### src/rtl/ppu_pkg.sv
// Purpose: shared widths, arbiter state encoding and memory rw encoding for the PPU memory arbiter.
// Latency: n/a (declarations only).
// Backpressure: n/a.
package ppu_pkg;

  localparam int ADDR_W = 14;
  localparam int DATA_W = 8;

  typedef enum logic [1:0] {
    IDLE    = 2'd0,
    PEND    = 2'd1,
    RD_WAIT = 2'd2,
    RD_DONE = 2'd3
  } arb_state_t;

  localparam logic RW_READ  = 1'b1;
  localparam logic RW_WRITE = 1'b0;

endpackage

### src/rtl/ppu_starve_ctr.sv
// Purpose: saturating wait counter that tracks how long a pending CPU op has been passed over.
// Latency: count updates one cycle after inc/clr; at_limit is combinational from the count.
// Backpressure: none; inc is ignored once the count reaches limit, clr wins over inc.
// Ports: clk/rst (sync, active-high), inc, clr, limit -> cnt, at_limit.
module ppu_starve_ctr #(
  parameter int W = 9
) (
  input  logic         clk,
  input  logic         rst,
  input  logic         inc,
  input  logic         clr,
  input  logic [W-1:0] limit,
  output logic [W-1:0] cnt,
  output logic         at_limit
);

  always_ff @(posedge clk) begin
    if (rst) begin
      cnt <= '0;
    end else if (clr) begin
      cnt <= '0;
    end else if (inc && (cnt < limit)) begin
      cnt <= cnt + 1'b1;
    end
  end

  assign at_limit = (cnt == limit);

endmodule

### src/rtl/ppu_mem_arb.sv
// Purpose: arbitrates the single-port PPU memory map between the render fetch engine and the CPU PPUDATA port.
// Latency: render data one cycle after grant; CPU write commits at issue, CPU read returns two cycles after issue.
// Backpressure: render never waits (it is dropped only on a forced CPU slot); CPU holds cpu_busy and ignores new requests.
// Ports: clk, rst (sync, active-high);
//   render:  rnd_req, rnd_addr -> rnd_data, rnd_valid, rnd_drop;
//   cpu:     cpu_req, cpu_rw, cpu_addr, cpu_wdata -> cpu_busy, cpu_rdata, cpu_rvalid;
//   memory:  mem_addr, mem_rw, mem_wdata -> mem_rdata (registered read, 1 cycle).
module ppu_mem_arb
  import ppu_pkg::*;
#(
  parameter int ADDR_W       = ppu_pkg::ADDR_W,
  parameter int DATA_W       = ppu_pkg::DATA_W,
  parameter int STARVE_LIMIT = 341
) (
  input  logic              clk,
  input  logic              rst,
  input  logic              rnd_req,
  input  logic [ADDR_W-1:0] rnd_addr,
  output logic [DATA_W-1:0] rnd_data,
  output logic              rnd_valid,
  output logic              rnd_drop,
  input  logic              cpu_req,
  input  logic              cpu_rw,
  input  logic [ADDR_W-1:0] cpu_addr,
  input  logic [DATA_W-1:0] cpu_wdata,
  output logic              cpu_busy,
  output logic [DATA_W-1:0] cpu_rdata,
  output logic              cpu_rvalid,
  output logic [ADDR_W-1:0] mem_addr,
  output logic              mem_rw,
  output logic [DATA_W-1:0] mem_wdata,
  input  logic [DATA_W-1:0] mem_rdata
);

  localparam int CNT_W = $clog2(STARVE_LIMIT + 1);
  localparam logic [CNT_W-1:0] LIMIT = CNT_W'(STARVE_LIMIT);

  arb_state_t        state, state_nxt;
  logic              op_rw;
  logic [ADDR_W-1:0] op_addr;
  logic [DATA_W-1:0] op_wdata;

  logic              in_pend;
  logic              force_cpu;
  logic              grant_rnd;
  logic              grant_cpu;
  logic              accept;
  logic [CNT_W-1:0]  wait_cnt;
  logic              wait_at_limit;

  assign in_pend   = (state == PEND);
  // Once the CPU has waited the full limit, the render request loses this one slot.
  assign force_cpu = in_pend && (wait_cnt == LIMIT);
  assign grant_rnd = !rst && rnd_req && !force_cpu;
  assign grant_cpu = !rst && in_pend && !grant_rnd;
  assign rnd_drop  = !rst && rnd_req && force_cpu;

  // RD_DONE is not busy: cpu_busy falls in the same cycle cpu_rvalid pulses,
  // so a new request there is accepted back-to-back.
  assign cpu_busy  = !rst && ((state == PEND) || (state == RD_WAIT));
  assign accept    = cpu_req && !cpu_busy;

  assign rnd_data  = mem_rdata;

  ppu_starve_ctr #(.W(CNT_W)) u_starve_ctr (
    .clk      (clk),
    .rst      (rst),
    .inc      (in_pend && !grant_cpu && !wait_at_limit),
    .clr      (!in_pend || grant_cpu),
    .limit    (LIMIT),
    .cnt      (wait_cnt),
    .at_limit (wait_at_limit)
  );

  always_comb begin
    state_nxt = state;
    case (state)
      IDLE, RD_DONE: state_nxt = accept ? PEND : IDLE;
      PEND: begin
        if (grant_cpu) begin
          state_nxt = (op_rw == RW_READ) ? RD_WAIT : IDLE;
        end
      end
      RD_WAIT: state_nxt = RD_DONE;
      default: state_nxt = IDLE;
    endcase
  end

  // With no grant the bus idles on a harmless read of address 0.
  always_comb begin
    mem_addr  = '0;
    mem_rw    = RW_READ;
    mem_wdata = '0;
    if (grant_rnd) begin
      mem_addr = rnd_addr;
    end else if (grant_cpu) begin
      mem_addr  = op_addr;
      mem_rw    = op_rw;
      mem_wdata = op_wdata;
    end
  end

  always_ff @(posedge clk) begin
    if (rst) begin
      state      <= IDLE;
      op_rw      <= RW_READ;
      op_addr    <= '0;
      op_wdata   <= '0;
      cpu_rdata  <= '0;
      cpu_rvalid <= 1'b0;
      rnd_valid  <= 1'b0;
    end else begin
      state      <= state_nxt;
      rnd_valid  <= grant_rnd;
      cpu_rvalid <= (state == RD_WAIT);
      if (accept) begin
        op_rw    <= cpu_rw;
        op_addr  <= cpu_addr;
        op_wdata <= cpu_wdata;
      end
      // In RD_WAIT the registered read output belongs to the CPU issue of the previous cycle.
      if (state == RD_WAIT) begin
        cpu_rdata <= mem_rdata;
      end
    end
  end

endmodule

### config.mk
export PLATFORM = asap7
export DESIGN_NAME = ppu_mem_arb
export DESIGN_NICKNAME = d
export VERILOG_FILES = /design/src/rtl/ppu_pkg.sv /design/src/rtl/ppu_starve_ctr.sv /design/src/rtl/ppu_mem_arb.sv
export SDC_FILE = /design/constraint.sdc
export NUM_CORES = 1
export LEC_CHECK = 0
export ABC_CLOCK_PERIOD_IN_PS = 610
export BUFFER_PORTS_ARGS = -buffer_cell BUFx2_ASAP7_75t_R
export CELL_PAD_IN_SITES_DETAIL_PLACEMENT = 0
export CELL_PAD_IN_SITES_GLOBAL_PLACEMENT = 2
export CORE_MARGIN = 1
export CORE_UTILIZATION = 32
export CORNER = BC
export DETAILED_ROUTE_END_ITERATION = 8
export GPL_ROUTABILITY_DRIVEN = 0
export PLACE_DENSITY_LB_ADDON = 0.1
export SYNTH_ARGS = -nofsm -noshare
export SYNTH_HDL_FRONTEND = slang
export SYNTH_SLANG_ARGS = --single-unit
### constraint.sdc
# times in ps, capacitances in fF
create_clock -name clk -period 610 [get_ports clk]
set_clock_uncertainty 5 [all_clocks]
set_input_delay 91.5 -clock clk [delete_from_list [all_inputs] [get_ports clk]]
set_output_delay 91.5 -clock clk [all_outputs]
set_load 10 [all_outputs]
==> flow_summary.rst, run 1 <==
.. list-table::
   :header-rows: 1

   * - Metric
     - Value
   * - Number of max-slew violations in the final report
     - 0
   * - Mapped Area
     - 31.8 sq um
   * - Per-cell via count in the routed design
     - 6.16
   * - Top cells by area, synth
     - DFFHQNx1 40%, OA211x2 15%, AO21x1 9.3%
   * - Height of the die
     - 12.0 um
   * - Count of cells along the worst register-to-register path
     - 5
   * - DR iter-0 viols
     - 47
   * - Detailed placement HPWL
     - 532 um
   * - Buffer cell driving the clock tree root
     - BUFx2
   * - Number of cells on the worst hold path
     - 2
   * - Floorplan core area
     - 96.6 sq um
   * - Share of total power in sequential cells
     - 45.1%
   * - I/O pins
     - 92
   * - Clock-pin slew reported for the worst setup and hold paths after clock tree synthesis
     - 32 ps
   * - Worst slew pin tran
     - 177 ps
   * - Final count of hold timing violations
     - 0
   * - Total via count after detailed routing
     - 2,527
   * - Async set-reset flop share out of synthesis
     - 0%
   * - Routed wire length per instance
     - 1.77 um
   * - Combinational share of power
     - 27.9%
   * - Yosys reg bits
     - 44
   * - Count of maximum capacitance violations
     - 0
   * - Switching power
     - 0.0922 mW
   * - Sequential cell area fraction in the yosys report
     - 40.3%
   * - Largest area contributor in the netlist
     - DFFHQNx1
   * - Drt drc
     - 0
   * - Top-area cell type share of the netlist area
     - 40.3%
   * - FF-to-FF setup slack
     - 307 ps
   * - Wire length on M3
     - 298 um
   * - Post-Syn Area per Cell
     - 0.122 sq um
   * - Worst slew margin relative to its limit
     - 44.7%
   * - M2 Routed Length
     - 325 um
   * - Post-Syn Nets
     - 310
   * - # rows
     - 36
   * - Post-CTS resize count
     - 0
   * - IR drop worst, VDD
     - 1490 uV
   * - Ratio of cells with drive above 1 in the final layout
     - 43.5%
   * - Placed cell count
     - 402
   * - Count of unique library cells instantiated by Yosys
     - 20
   * - Largest net degree at the start of global routing
     - 36
   * - Number of iterations in the first detailed-routing pass
     - 4
   * - Fmax
     - 2570 MHz
   * - Path class of the lowest-slack min-delay path
     - flip-flop to flip-flop
   * - Overflow after GRT
     - 0
   * - Clock share of power
     - 27.0%
   * - Worst endpoint required time
     - 514 ps
   * - Setup Fix Bufs, Post-CTS
     - 0
   * - Most frequent cells after synthesis
     - 44 x DFFHQNx1, 44 x INVx1, 40 x OA211x2, 34 x AO21x1, 22 x NAND2x1
   * - Ys Warns
     - 1
   * - Initial Utilization
     - 32.9%
   * - Count of nets after finishing
     - 386
   * - Count of input and output buffers
     - 91
   * - Final worst-path cycle share
     - 63.9%
   * - Number of antenna repair diodes
     - 0
   * - CTS Sinks
     - 44
   * - CTS H-tree depth
     - 2
   * - Gate count of the mapped netlist
     - 261
   * - Most used DFF post-synth
     - DFFHQNx1
   * - Final total negative setup slack
     - 0 ps
   * - Net switching fraction of the power
     - 32.7%
   * - Buffers from clock root to sink, at most
     - 2
   * - Hold slack final
     - 48.0 ps
   * - RSZ-0062 raised after global routing
     - no
   * - Wire length on M4
     - 53 um
   * - Reg2Reg Capture Point
     - op_rw
   * - Antenna Nets Post-Route
     - 0
   * - Die Span X
     - 12.0 um
   * - Category of the worst setup path launch point
     - primary input
   * - Arrival time reported for the critical path endpoint
     - 293 ps
   * - Clock period minus final worst setup slack
     - 390 ps
   * - Cell internal power dissipation
     - 0.189 mW
   * - Final Core Density
     - 41.2%
   * - Number of non-filler instances in the completed layout
     - 410
   * - Largest fanout on the critical path
     - 35
   * - Clk Latency, worst-skew pair
     - 43 ps
   * - Number of hold buffers added after cts
     - 0
   * - Static leakage
     - 23.2 nW
   * - Hold-critical path endpoint
     - op_rw
   * - Overall routed net length
     - 727 um
   * - CTS Buf Count
     - 5
   * - Total power draw
     - 0.282 mW
   * - Filler cell count
     - 532
   * - Critical path start-end classification
     - primary input to primary output
   * - Synth-to-layout area growth
     - 25.0%
   * - Endpoint class of the critical path
     - primary output
   * - Outcome
     - finished clean
   * - Die Footprint
     - 143 sq um
   * - Hold Path Origin
     - op_rw
   * - First-pass GRT wire length
     - 1.14 mm
   * - Reg-to-reg startpoint
     - state[0]
   * - Pwr/cell area
     - 7080 nW/um^2
   * - Setup violations, final
     - 0
   * - Combined global-route utilization of all metal layers
     - 6.11%
   * - TritonCTS clock tree
     - done
   * - Via count of the first global-routing pass
     - 2,395
power groups by stage:
stage               registers (mW)  clock network (mW)  logic [mW]
global placement             0.131                   0      0.0787
detailed placement           0.131                   0      0.0789
finish                       0.127              0.0762      0.0785
global route                 0.128              0.0807      0.0820
floorplan                    0.130                   0      0.0645
CTS                          0.127              0.0777      0.0792
how the worst max path moves through the flow:
stage,from,to,slack (ps)
after floorplan,u_starve_ctr.cnt[2],mem_addr[10],302
after global placement,rst,op_wdata[3],204
after detailed placement,rst,op_wdata[7],201
after CTS,rst,mem_addr[11],218
after global routing,rst,cpu_busy,209
final,rst,mem_addr[3],220
sequential cells by signal, summed over array words and instances, names as in the netlist:
name / cells
op_wdata: 8
state: 2
op_addr: 14
rnd_valid: 1
op_rw: 1
u_starve_ctr.cnt: 9
cpu_rvalid: 1
cpu_rdata: 8
layer usage:
layer / up-vias / share of wire [%] / GRT usage, %
M1: 1046 / - / -
M4: 56 / 7.3 / 2.48
M5: 0 / 6.7 / 3.05
M3: 135 / 41 / 10.2
M7: - / 0 / 0
M2: 1290 / 45 / 14.5
M6: 0 / 0 / 0
cell usage in the layout (no fill, tap or decap), drive strengths merged:
cell    synthesis  layout
AND2            2       2
AND3           10      10
AND4            1       1
AO21           34      34
AO22           14      14
AO221           1       1
BUF            22      97
DFFHQN         44      44
INV            44      46
NAND2          22      22
NOR2           11      11
OA21            3       3
OA211          40      40
OR2             2       2
OR3             4       4
OR4             4       4
OR5             2       2
XOR2            1       1
kinds of logic after synthesis:
group / share of synthesized area [%]
AOI/OAI and AO/OA: 31.2
xor gates and xnor gates: 0.504
buffers and inverters: 11.6
DFF: 40.3
and+or+nand+nor: 16.4
per-stage QoR:
step / setup slack, ps / cell area [sq um]
after floorplan: 302 / 31.8
after global placement: 204 / 38.8
after detailed placement: 201 / 38.8
after CTS: 218 / 39.8
after global routing: 209 / 39.8
final: 220 / 39.8
final cells by class:
cell class | count | area, sq um | area share [%]
inverter | 44 | 1.92 | 4.84
multi-input combinational | 151 | 15.3 | 38.5
sequential | 44 | 12.8 | 32.3
clock inverter | 2 | 0.190 | 0.477
tap | 72 | 2.10 | 5.28
timing repair buffer | 91 | 6.63 | 16.7
clock buffer | 6 | 0.802 | 2.02
worst max-delay path: stages:
cell and delay [ps]:
BUFx2 17, INVx1 55, OA211x2 73, AO22x1 24
BUFx2 25
Power figures use the tool's default switching activity.
==> run 2, diff against run 1 <==
ABC_CLOCK_PERIOD_IN_PS = 410   (was 610)
CORE_UTILIZATION = 30   (was 32)
clock period = 410 ps   (was 610 ps; I/O delays follow)
==> run 2 against run 1 <==
Sequential share of layout area up 0.071 points. Sequential power up 49%. Largest cell class unchanged. Routed wire length is 1.9% higher. Via count decreased by 1.3%. Clock-buffer cell count grew 1. Hold slack worse by 14 ps. Largest power group unchanged. Global-route usage down 0.16 points. Setup slack worse by 150 ps. Cell count rose by 0.73%. Non-clock buffer count rose by 2.
==> flow_summary.rst, run 2 (synthesis results as in run 1) <==
.. list-table::
   :header-rows: 1

   * - Metric
     - Value
   * - Outcome
     - finished clean
   * - Worst endpoint required time
     - 344 ps
   * - Clock period minus final worst setup slack
     - 341 ps
   * - TritonCTS clock tree
     - done
   * - Number of non-filler instances in the completed layout
     - 413
   * - Total via count after detailed routing
     - 2,493
   * - Largest net degree at the start of global routing
     - 33
   * - Reg-to-reg startpoint
     - state[0]
   * - Overall routed net length
     - 741 um
   * - Fmax
     - 2930 MHz
   * - First-pass GRT wire length
     - 1.16 mm
   * - Die Footprint
     - 151 sq um
   * - DR iter-0 viols
     - 51
   * - Category of the worst setup path launch point
     - flip-flop
   * - Clock share of power
     - 22.4%
   * - Final total negative setup slack
     - 0 ps
   * - Number of hold buffers added after cts
     - 0
   * - Switching power
     - 0.129 mW
   * - CTS H-tree depth
     - 2
   * - Final count of hold timing violations
     - 0
   * - Clk Latency, worst-skew pair
     - 40 ps
   * - IR drop worst, VDD
     - 2150 uV
   * - Ratio of cells with drive above 1 in the final layout
     - 43.7%
   * - Critical path start-end classification
     - flip-flop to primary output
   * - Overflow after GRT
     - 0
   * - Routed wire length per instance
     - 1.79 um
   * - Placed cell count
     - 406
   * - Initial Utilization
     - 31.0%
   * - Synth-to-layout area growth
     - 24.7%
   * - Static leakage
     - 23.1 nW
   * - Combinational share of power
     - 29.8%
   * - # rows
     - 37
   * - Net switching fraction of the power
     - 32.8%
   * - Drt drc
     - 0
   * - Per-cell via count in the routed design
     - 6.04
   * - Instance area after placement
     - 39.0 sq um
   * - Buffers from clock root to sink, at most
     - 2
   * - Antenna Nets Post-Route
     - 0
   * - Leading cell type in the layout, fill and taps excluded
     - BUFx2
   * - Count of input and output buffers
     - 91
   * - Detailed placement HPWL
     - 545 um
   * - Post-route cell area
     - 39.7 sq um
   * - Worst slew pin tran
     - 178 ps
   * - Worst Setup Slack, final
     - 69.0 ps
   * - Top flop regs
     - op_addr x14, u_starve_ctr.cnt x9
   * - Combined global-route utilization of all metal layers
     - 5.94%
   * - Count of nets after finishing
     - 388
   * - CTS Buf Count
     - 5
   * - Setup violations, final
     - 0
   * - Floorplan core area
     - 102 sq um
   * - I/O pins
     - 92
   * - Cell internal power dissipation
     - 0.265 mW
   * - Count of maximum capacitance violations
     - 0
   * - Pwr/cell area
     - 9940 nW/um^2
   * - Worst slew margin relative to its limit
     - 44.3%
   * - Final worst-path cycle share
     - 83.2%
   * - Arrival time reported for the critical path endpoint
     - 274 ps
   * - Die Span X
     - 12.3 um
   * - Number of antenna repair diodes
     - 0
   * - Leading cell types in the layout, fill and taps excluded
     - 97 x BUFx2, 44 x INVx1, 44 x DFFHQNx1
   * - Hold Path Origin
     - cpu_wdata[2]
   * - Endpoint class of the critical path
     - primary output
   * - Hold slack final
     - 33.8 ps
   * - Number of max-slew violations in the final report
     - 0
   * - RSZ-0062 raised after global routing
     - no
   * - Buffer cell driving the clock tree root
     - BUFx2
   * - Via count of the first global-routing pass
     - 2,399
   * - Number of iterations in the first detailed-routing pass
     - 3
   * - CTS Sinks
     - 44
   * - Worst slack after detailed placement
     - 118 ps
   * - Most flops, register
     - op_addr
   * - Path class of the lowest-slack min-delay path
     - primary input to flip-flop
   * - Flip-flop count of the largest register after layout
     - 14
   * - Filler cell count
     - 568
   * - Setup Fix Bufs, Post-CTS
     - 0
   * - Largest fanout on the critical path
     - 15
   * - Share of total power in sequential cells
     - 47.8%
   * - Clock-pin slew reported for the worst setup and hold paths after clock tree synthesis
     - 29 ps
   * - Launch point of the worst path
     - u_starve_ctr.cnt[0]
   * - Height of the die
     - 12.3 um
   * - Post-CTS resize count
     - 0
==> run 2: final timing paths <==
path / endpoint / slack [ps] / depth (start not counted)
worst min-delay path: op_wdata[2] / 34 / 2
worst max-delay path: mem_addr[1] / 69 / 6
worst max register to register: op_rw / 155 / 5
worst min register to register: op_rw / 48 / 2
==> run 2: area by class of cell <==
cell class                      count  area, sq um  area share, %
Clock buffer                        7        0.671           1.69
Inverter                           44         1.92           4.85
Multi-Input combinational cell    151         15.3           38.5
Sequential cell                    44         12.8           32.3
Tap cell                           74         2.16           5.44
Timing Repair Buffer               93         6.81           17.2
==> run 2: per-stage QoR <==
stage | util [%] | total power, mW
after CTS | 38.7 | 0.399
after detailed placement | 38.1 | 0.313
after global placement | 38.1 | 0.314
after floorplan | - | 0.289
final | 38.7 | 0.395
after global routing | 38.7 | 0.408
==> run 2: power by group through the flow <==
stage | Combinational (mW) | Clock (mW) | Sequential (mW)
6_report | 0.117 | 0.0884 | 0.189
5_1_grt | 0.123 | 0.0954 | 0.190
3_3_place_gp | 0.118 | 0 | 0.195
4_1_cts | 0.119 | 0.0910 | 0.189
3_5_place_dp | 0.118 | 0 | 0.195
2_1_floorplan | 0.0960 | 0 | 0.193
==> run 2: metal layers <==
| metal | up-vias | track usage [%] | wire length [um] |
|---|---|---|---|
| M1 | 1049 | - | - |
| M2 | 1269 | 13.8 | 323 |
| M3 | 131 | 10.2 | 303 |
| M4 | 44 | 3.08 | 77 |
| M5 | 0 | 2.36 | 36 |
| M6 | 0 | 0 | 0 |
| M7 | - | 0 | 0 |
==> run 2: critical path, cell delays in order, from the launching register on <==
cell	delay, ps
DFFHQNx1	58
OR4x1	31
OR5x1	40
AO21x1	21
NOR2x1	32
AO22x1	23
BUFx2	26
==> run 3, diff against run 2 <==
ABC_CLOCK_PERIOD_IN_PS = 310   (was 410)
CORE_UTILIZATION = 27   (was 30)
clock period = 310 ps   (was 410 ps; I/O delays follow)
==> run 3 against run 2 <==
Die area rose by 9.3%. Clock-buffer cell count unchanged. Power is 39% higher. Critical path depth stayed put. Sequential share of layout area down 0.86 points. Utilization is 2.8 points lower. Non-clock buffer count increased by 5. Combinational power rose by 38%. Critical path type unchanged. Via count increased by 3.1%. Highest routed layer unchanged. Cell count increased by 2.7%.
==> flow_summary.rst, run 3 (synthesis results as in run 1) <==
.. list-table::
   :header-rows: 1

   * - Metric
     - Value
   * - Count of nets after finishing
     - 394
   * - Placed cell count
     - 413
   * - Clock period minus final worst setup slack
     - 301 ps
   * - Buffers from clock root to sink, at most
     - 2
   * - Number of cells on the worst hold path
     - 2
   * - Largest fanout on the critical path
     - 9
   * - Count of cells along the worst register-to-register path
     - 6
   * - FF-to-FF setup slack
     - 106 ps
   * - Flip-flop count of the largest register after layout
     - 14
   * - Most flops, register
     - op_addr
   * - Via count of the first global-routing pass
     - 2,493
   * - Number of antenna repair diodes
     - 0
   * - Antenna Nets Post-Route
     - 0
   * - Top routing layer in use
     - M5
   * - # rows
     - 39
   * - Static leakage
     - 24.4 nW
   * - CTS Sinks
     - 44
   * - Worst slew pin tran
     - 84.4 ps
   * - Die Span X
     - 12.9 um
   * - Number of hold buffers added after cts
     - 0
   * - Top flop regs
     - op_addr x14, u_starve_ctr.cnt x9
   * - Total via count after detailed routing
     - 2,571
   * - Combinational share of power
     - 29.3%
   * - Net switching fraction of the power
     - 32.5%
   * - Largest net degree at the start of global routing
     - 33
   * - Hold Path Origin
     - cpu_wdata[2]
   * - Cell internal power dissipation
     - 0.371 mW
   * - Final count of hold timing violations
     - 0
   * - Worst endpoint required time
     - 259 ps
   * - M2 Routed Length
     - 344 um
   * - Pwr/cell area
     - 13,500 nW/um^2
   * - Worst slew margin relative to its limit
     - 73.6%
   * - Clk Latency, worst-skew pair
     - 43 ps
   * - Category of the worst setup path launch point
     - flip-flop
   * - Clock share of power
     - 25.5%
   * - Setup violations, final
     - 0
   * - Synth-to-layout area growth
     - 28.3%
   * - Count of maximum capacitance violations
     - 0
   * - Leading cell type in the layout, fill and taps excluded
     - BUFx2
   * - DR iter-0 viols
     - 37
   * - Instance area after placement
     - 39.4 sq um
   * - Wire length on M3
     - 332 um
   * - Arrival time reported for the critical path endpoint
     - 249 ps
   * - Total power draw
     - 0.549 mW
   * - Critical path start-end classification
     - flip-flop to primary output
   * - I/O pins
     - 92
   * - Routed wire length per instance
     - 1.87 um
   * - CTS H-tree depth
     - 2
   * - Hold-critical path endpoint
     - op_wdata[2]
   * - Buffer cell driving the clock tree root
     - BUFx4
   * - Reg2Reg Capture Point
     - op_rw
   * - RSZ-0062 raised after global routing
     - no
   * - Reg-to-reg startpoint
     - state[1]
   * - Height of the die
     - 12.9 um
   * - Fmax
     - 3330 MHz
   * - Floorplan core area
     - 114 sq um
   * - Per-cell via count in the routed design
     - 6.06
   * - Endpoint class of the critical path
     - primary output
   * - First-pass GRT wire length
     - 1.21 mm
   * - Final total negative setup slack
     - 0 ps
   * - Count of input and output buffers
     - 91
   * - Leading cell types in the layout, fill and taps excluded
     - 89 x BUFx2, 44 x INVx1, 43 x DFFHQNx1
   * - Detailed placement HPWL
     - 562 um
   * - TritonCTS clock tree
     - done
   * - Wire length on M4
     - 72 um
   * - Path class of the lowest-slack min-delay path
     - primary input to flip-flop
   * - Post-route cell area
     - 40.8 sq um
   * - CTS Buf Count
     - 5
   * - Final Core Density
     - 35.9%
   * - Drt drc
     - 0
   * - Clock-pin slew reported for the worst setup and hold paths after clock tree synthesis
     - 21 ps
   * - Number of non-filler instances in the completed layout
     - 424
   * - Ratio of cells with drive above 1 in the final layout
     - 45.7%
   * - IR drop worst, VDD
     - 4870 uV
   * - Overflow after GRT
     - 0
   * - Final worst-path cycle share
     - 97.0%
   * - Share of total power in sequential cells
     - 45.2%
   * - Initial Utilization
     - 28.0%
   * - Overall routed net length
     - 792 um
   * - Number of max-slew violations in the final report
     - 0
   * - Switching power
     - 0.179 mW
   * - Outcome
     - finished clean
   * - Number of iterations in the first detailed-routing pass
     - 2
   * - Combined global-route utilization of all metal layers
     - 5.76%
   * - Die Footprint
     - 165 sq um
## run 3: cell types whose count changed in the layout (fill, tap and decap cells not counted), sizes merged
| cell | delta |
|---|---|
| NOR2 | +1 |
| BUF | +5 |
| INV | +1 |
## run 3: repair_timing
action | 4_1_cts | 5_1_grt
pin swaps | 0 | 2
gates cloned | 1 | 0
endpoints found under the setup margin | 22 | 22
gates resized for setup | 5 | 3
setup buffers | 1 | 1
## run 3: routing by layer
metal | vias up | track usage (%)
M6 | 0 | 0
M5 | 0 | 2.59
M4 | 52 | 2.75
M1 | 1063 | -
M3 | 138 | 9.97
M7 | - | 0
M2 | 1318 | 13.2
## run 3: stage by stage
step	hold WS (ps)	worst slack [ps]
CTS	15.2	2.44
global placement	48.2	38.9
global route	13.7	1.46
detailed placement	48.5	37.3
floorplan	43.5	46.9
finish	15.4	9.36
## run 3: layout make-up
type                    count  area [sq um]
fillers                   590          72.9
flip-flops and latches     44          12.8
clock inverters             1        0.0729
clock buffers               7         0.816
inverters                  44          1.92
multi-input cells         152          15.6
well taps                  78          2.27
repair buffers             98          7.29
## run 3: how the worst max path moves through the flow
stage	start	end	slack (ps)
2_1_floorplan	u_starve_ctr.cnt[2]	mem_addr[10]	47
3_3_place_gp	u_starve_ctr.cnt[2]	mem_addr[6]	39
4_1_cts	u_starve_ctr.cnt[4]	mem_wdata[0]	2
5_1_grt	u_starve_ctr.cnt[1]	mem_wdata[0]	1
6_report	u_starve_ctr.cnt[8]	mem_wdata[0]	9
3_5_place_dp	u_starve_ctr.cnt[2]	mem_addr[7]	37
## run 3: power by group through the flow
stage               logic (mW)  registers [mW]  clock network (mW)
floorplan                0.127           0.255                   0
global placement         0.160           0.256                   0
detailed placement       0.160           0.256                   0
CTS                      0.163           0.248               0.144
global route             0.168           0.248               0.149
finish                   0.161           0.248               0.140
## run 3: critical path, cell delays in order (launching register included)
cell and delay [ps]:
DFFHQNx1 48, OR4x1 29, OR5x1 33, AO21x2 30
OR2x6 26, NOR2x1 9, BUFx2 27
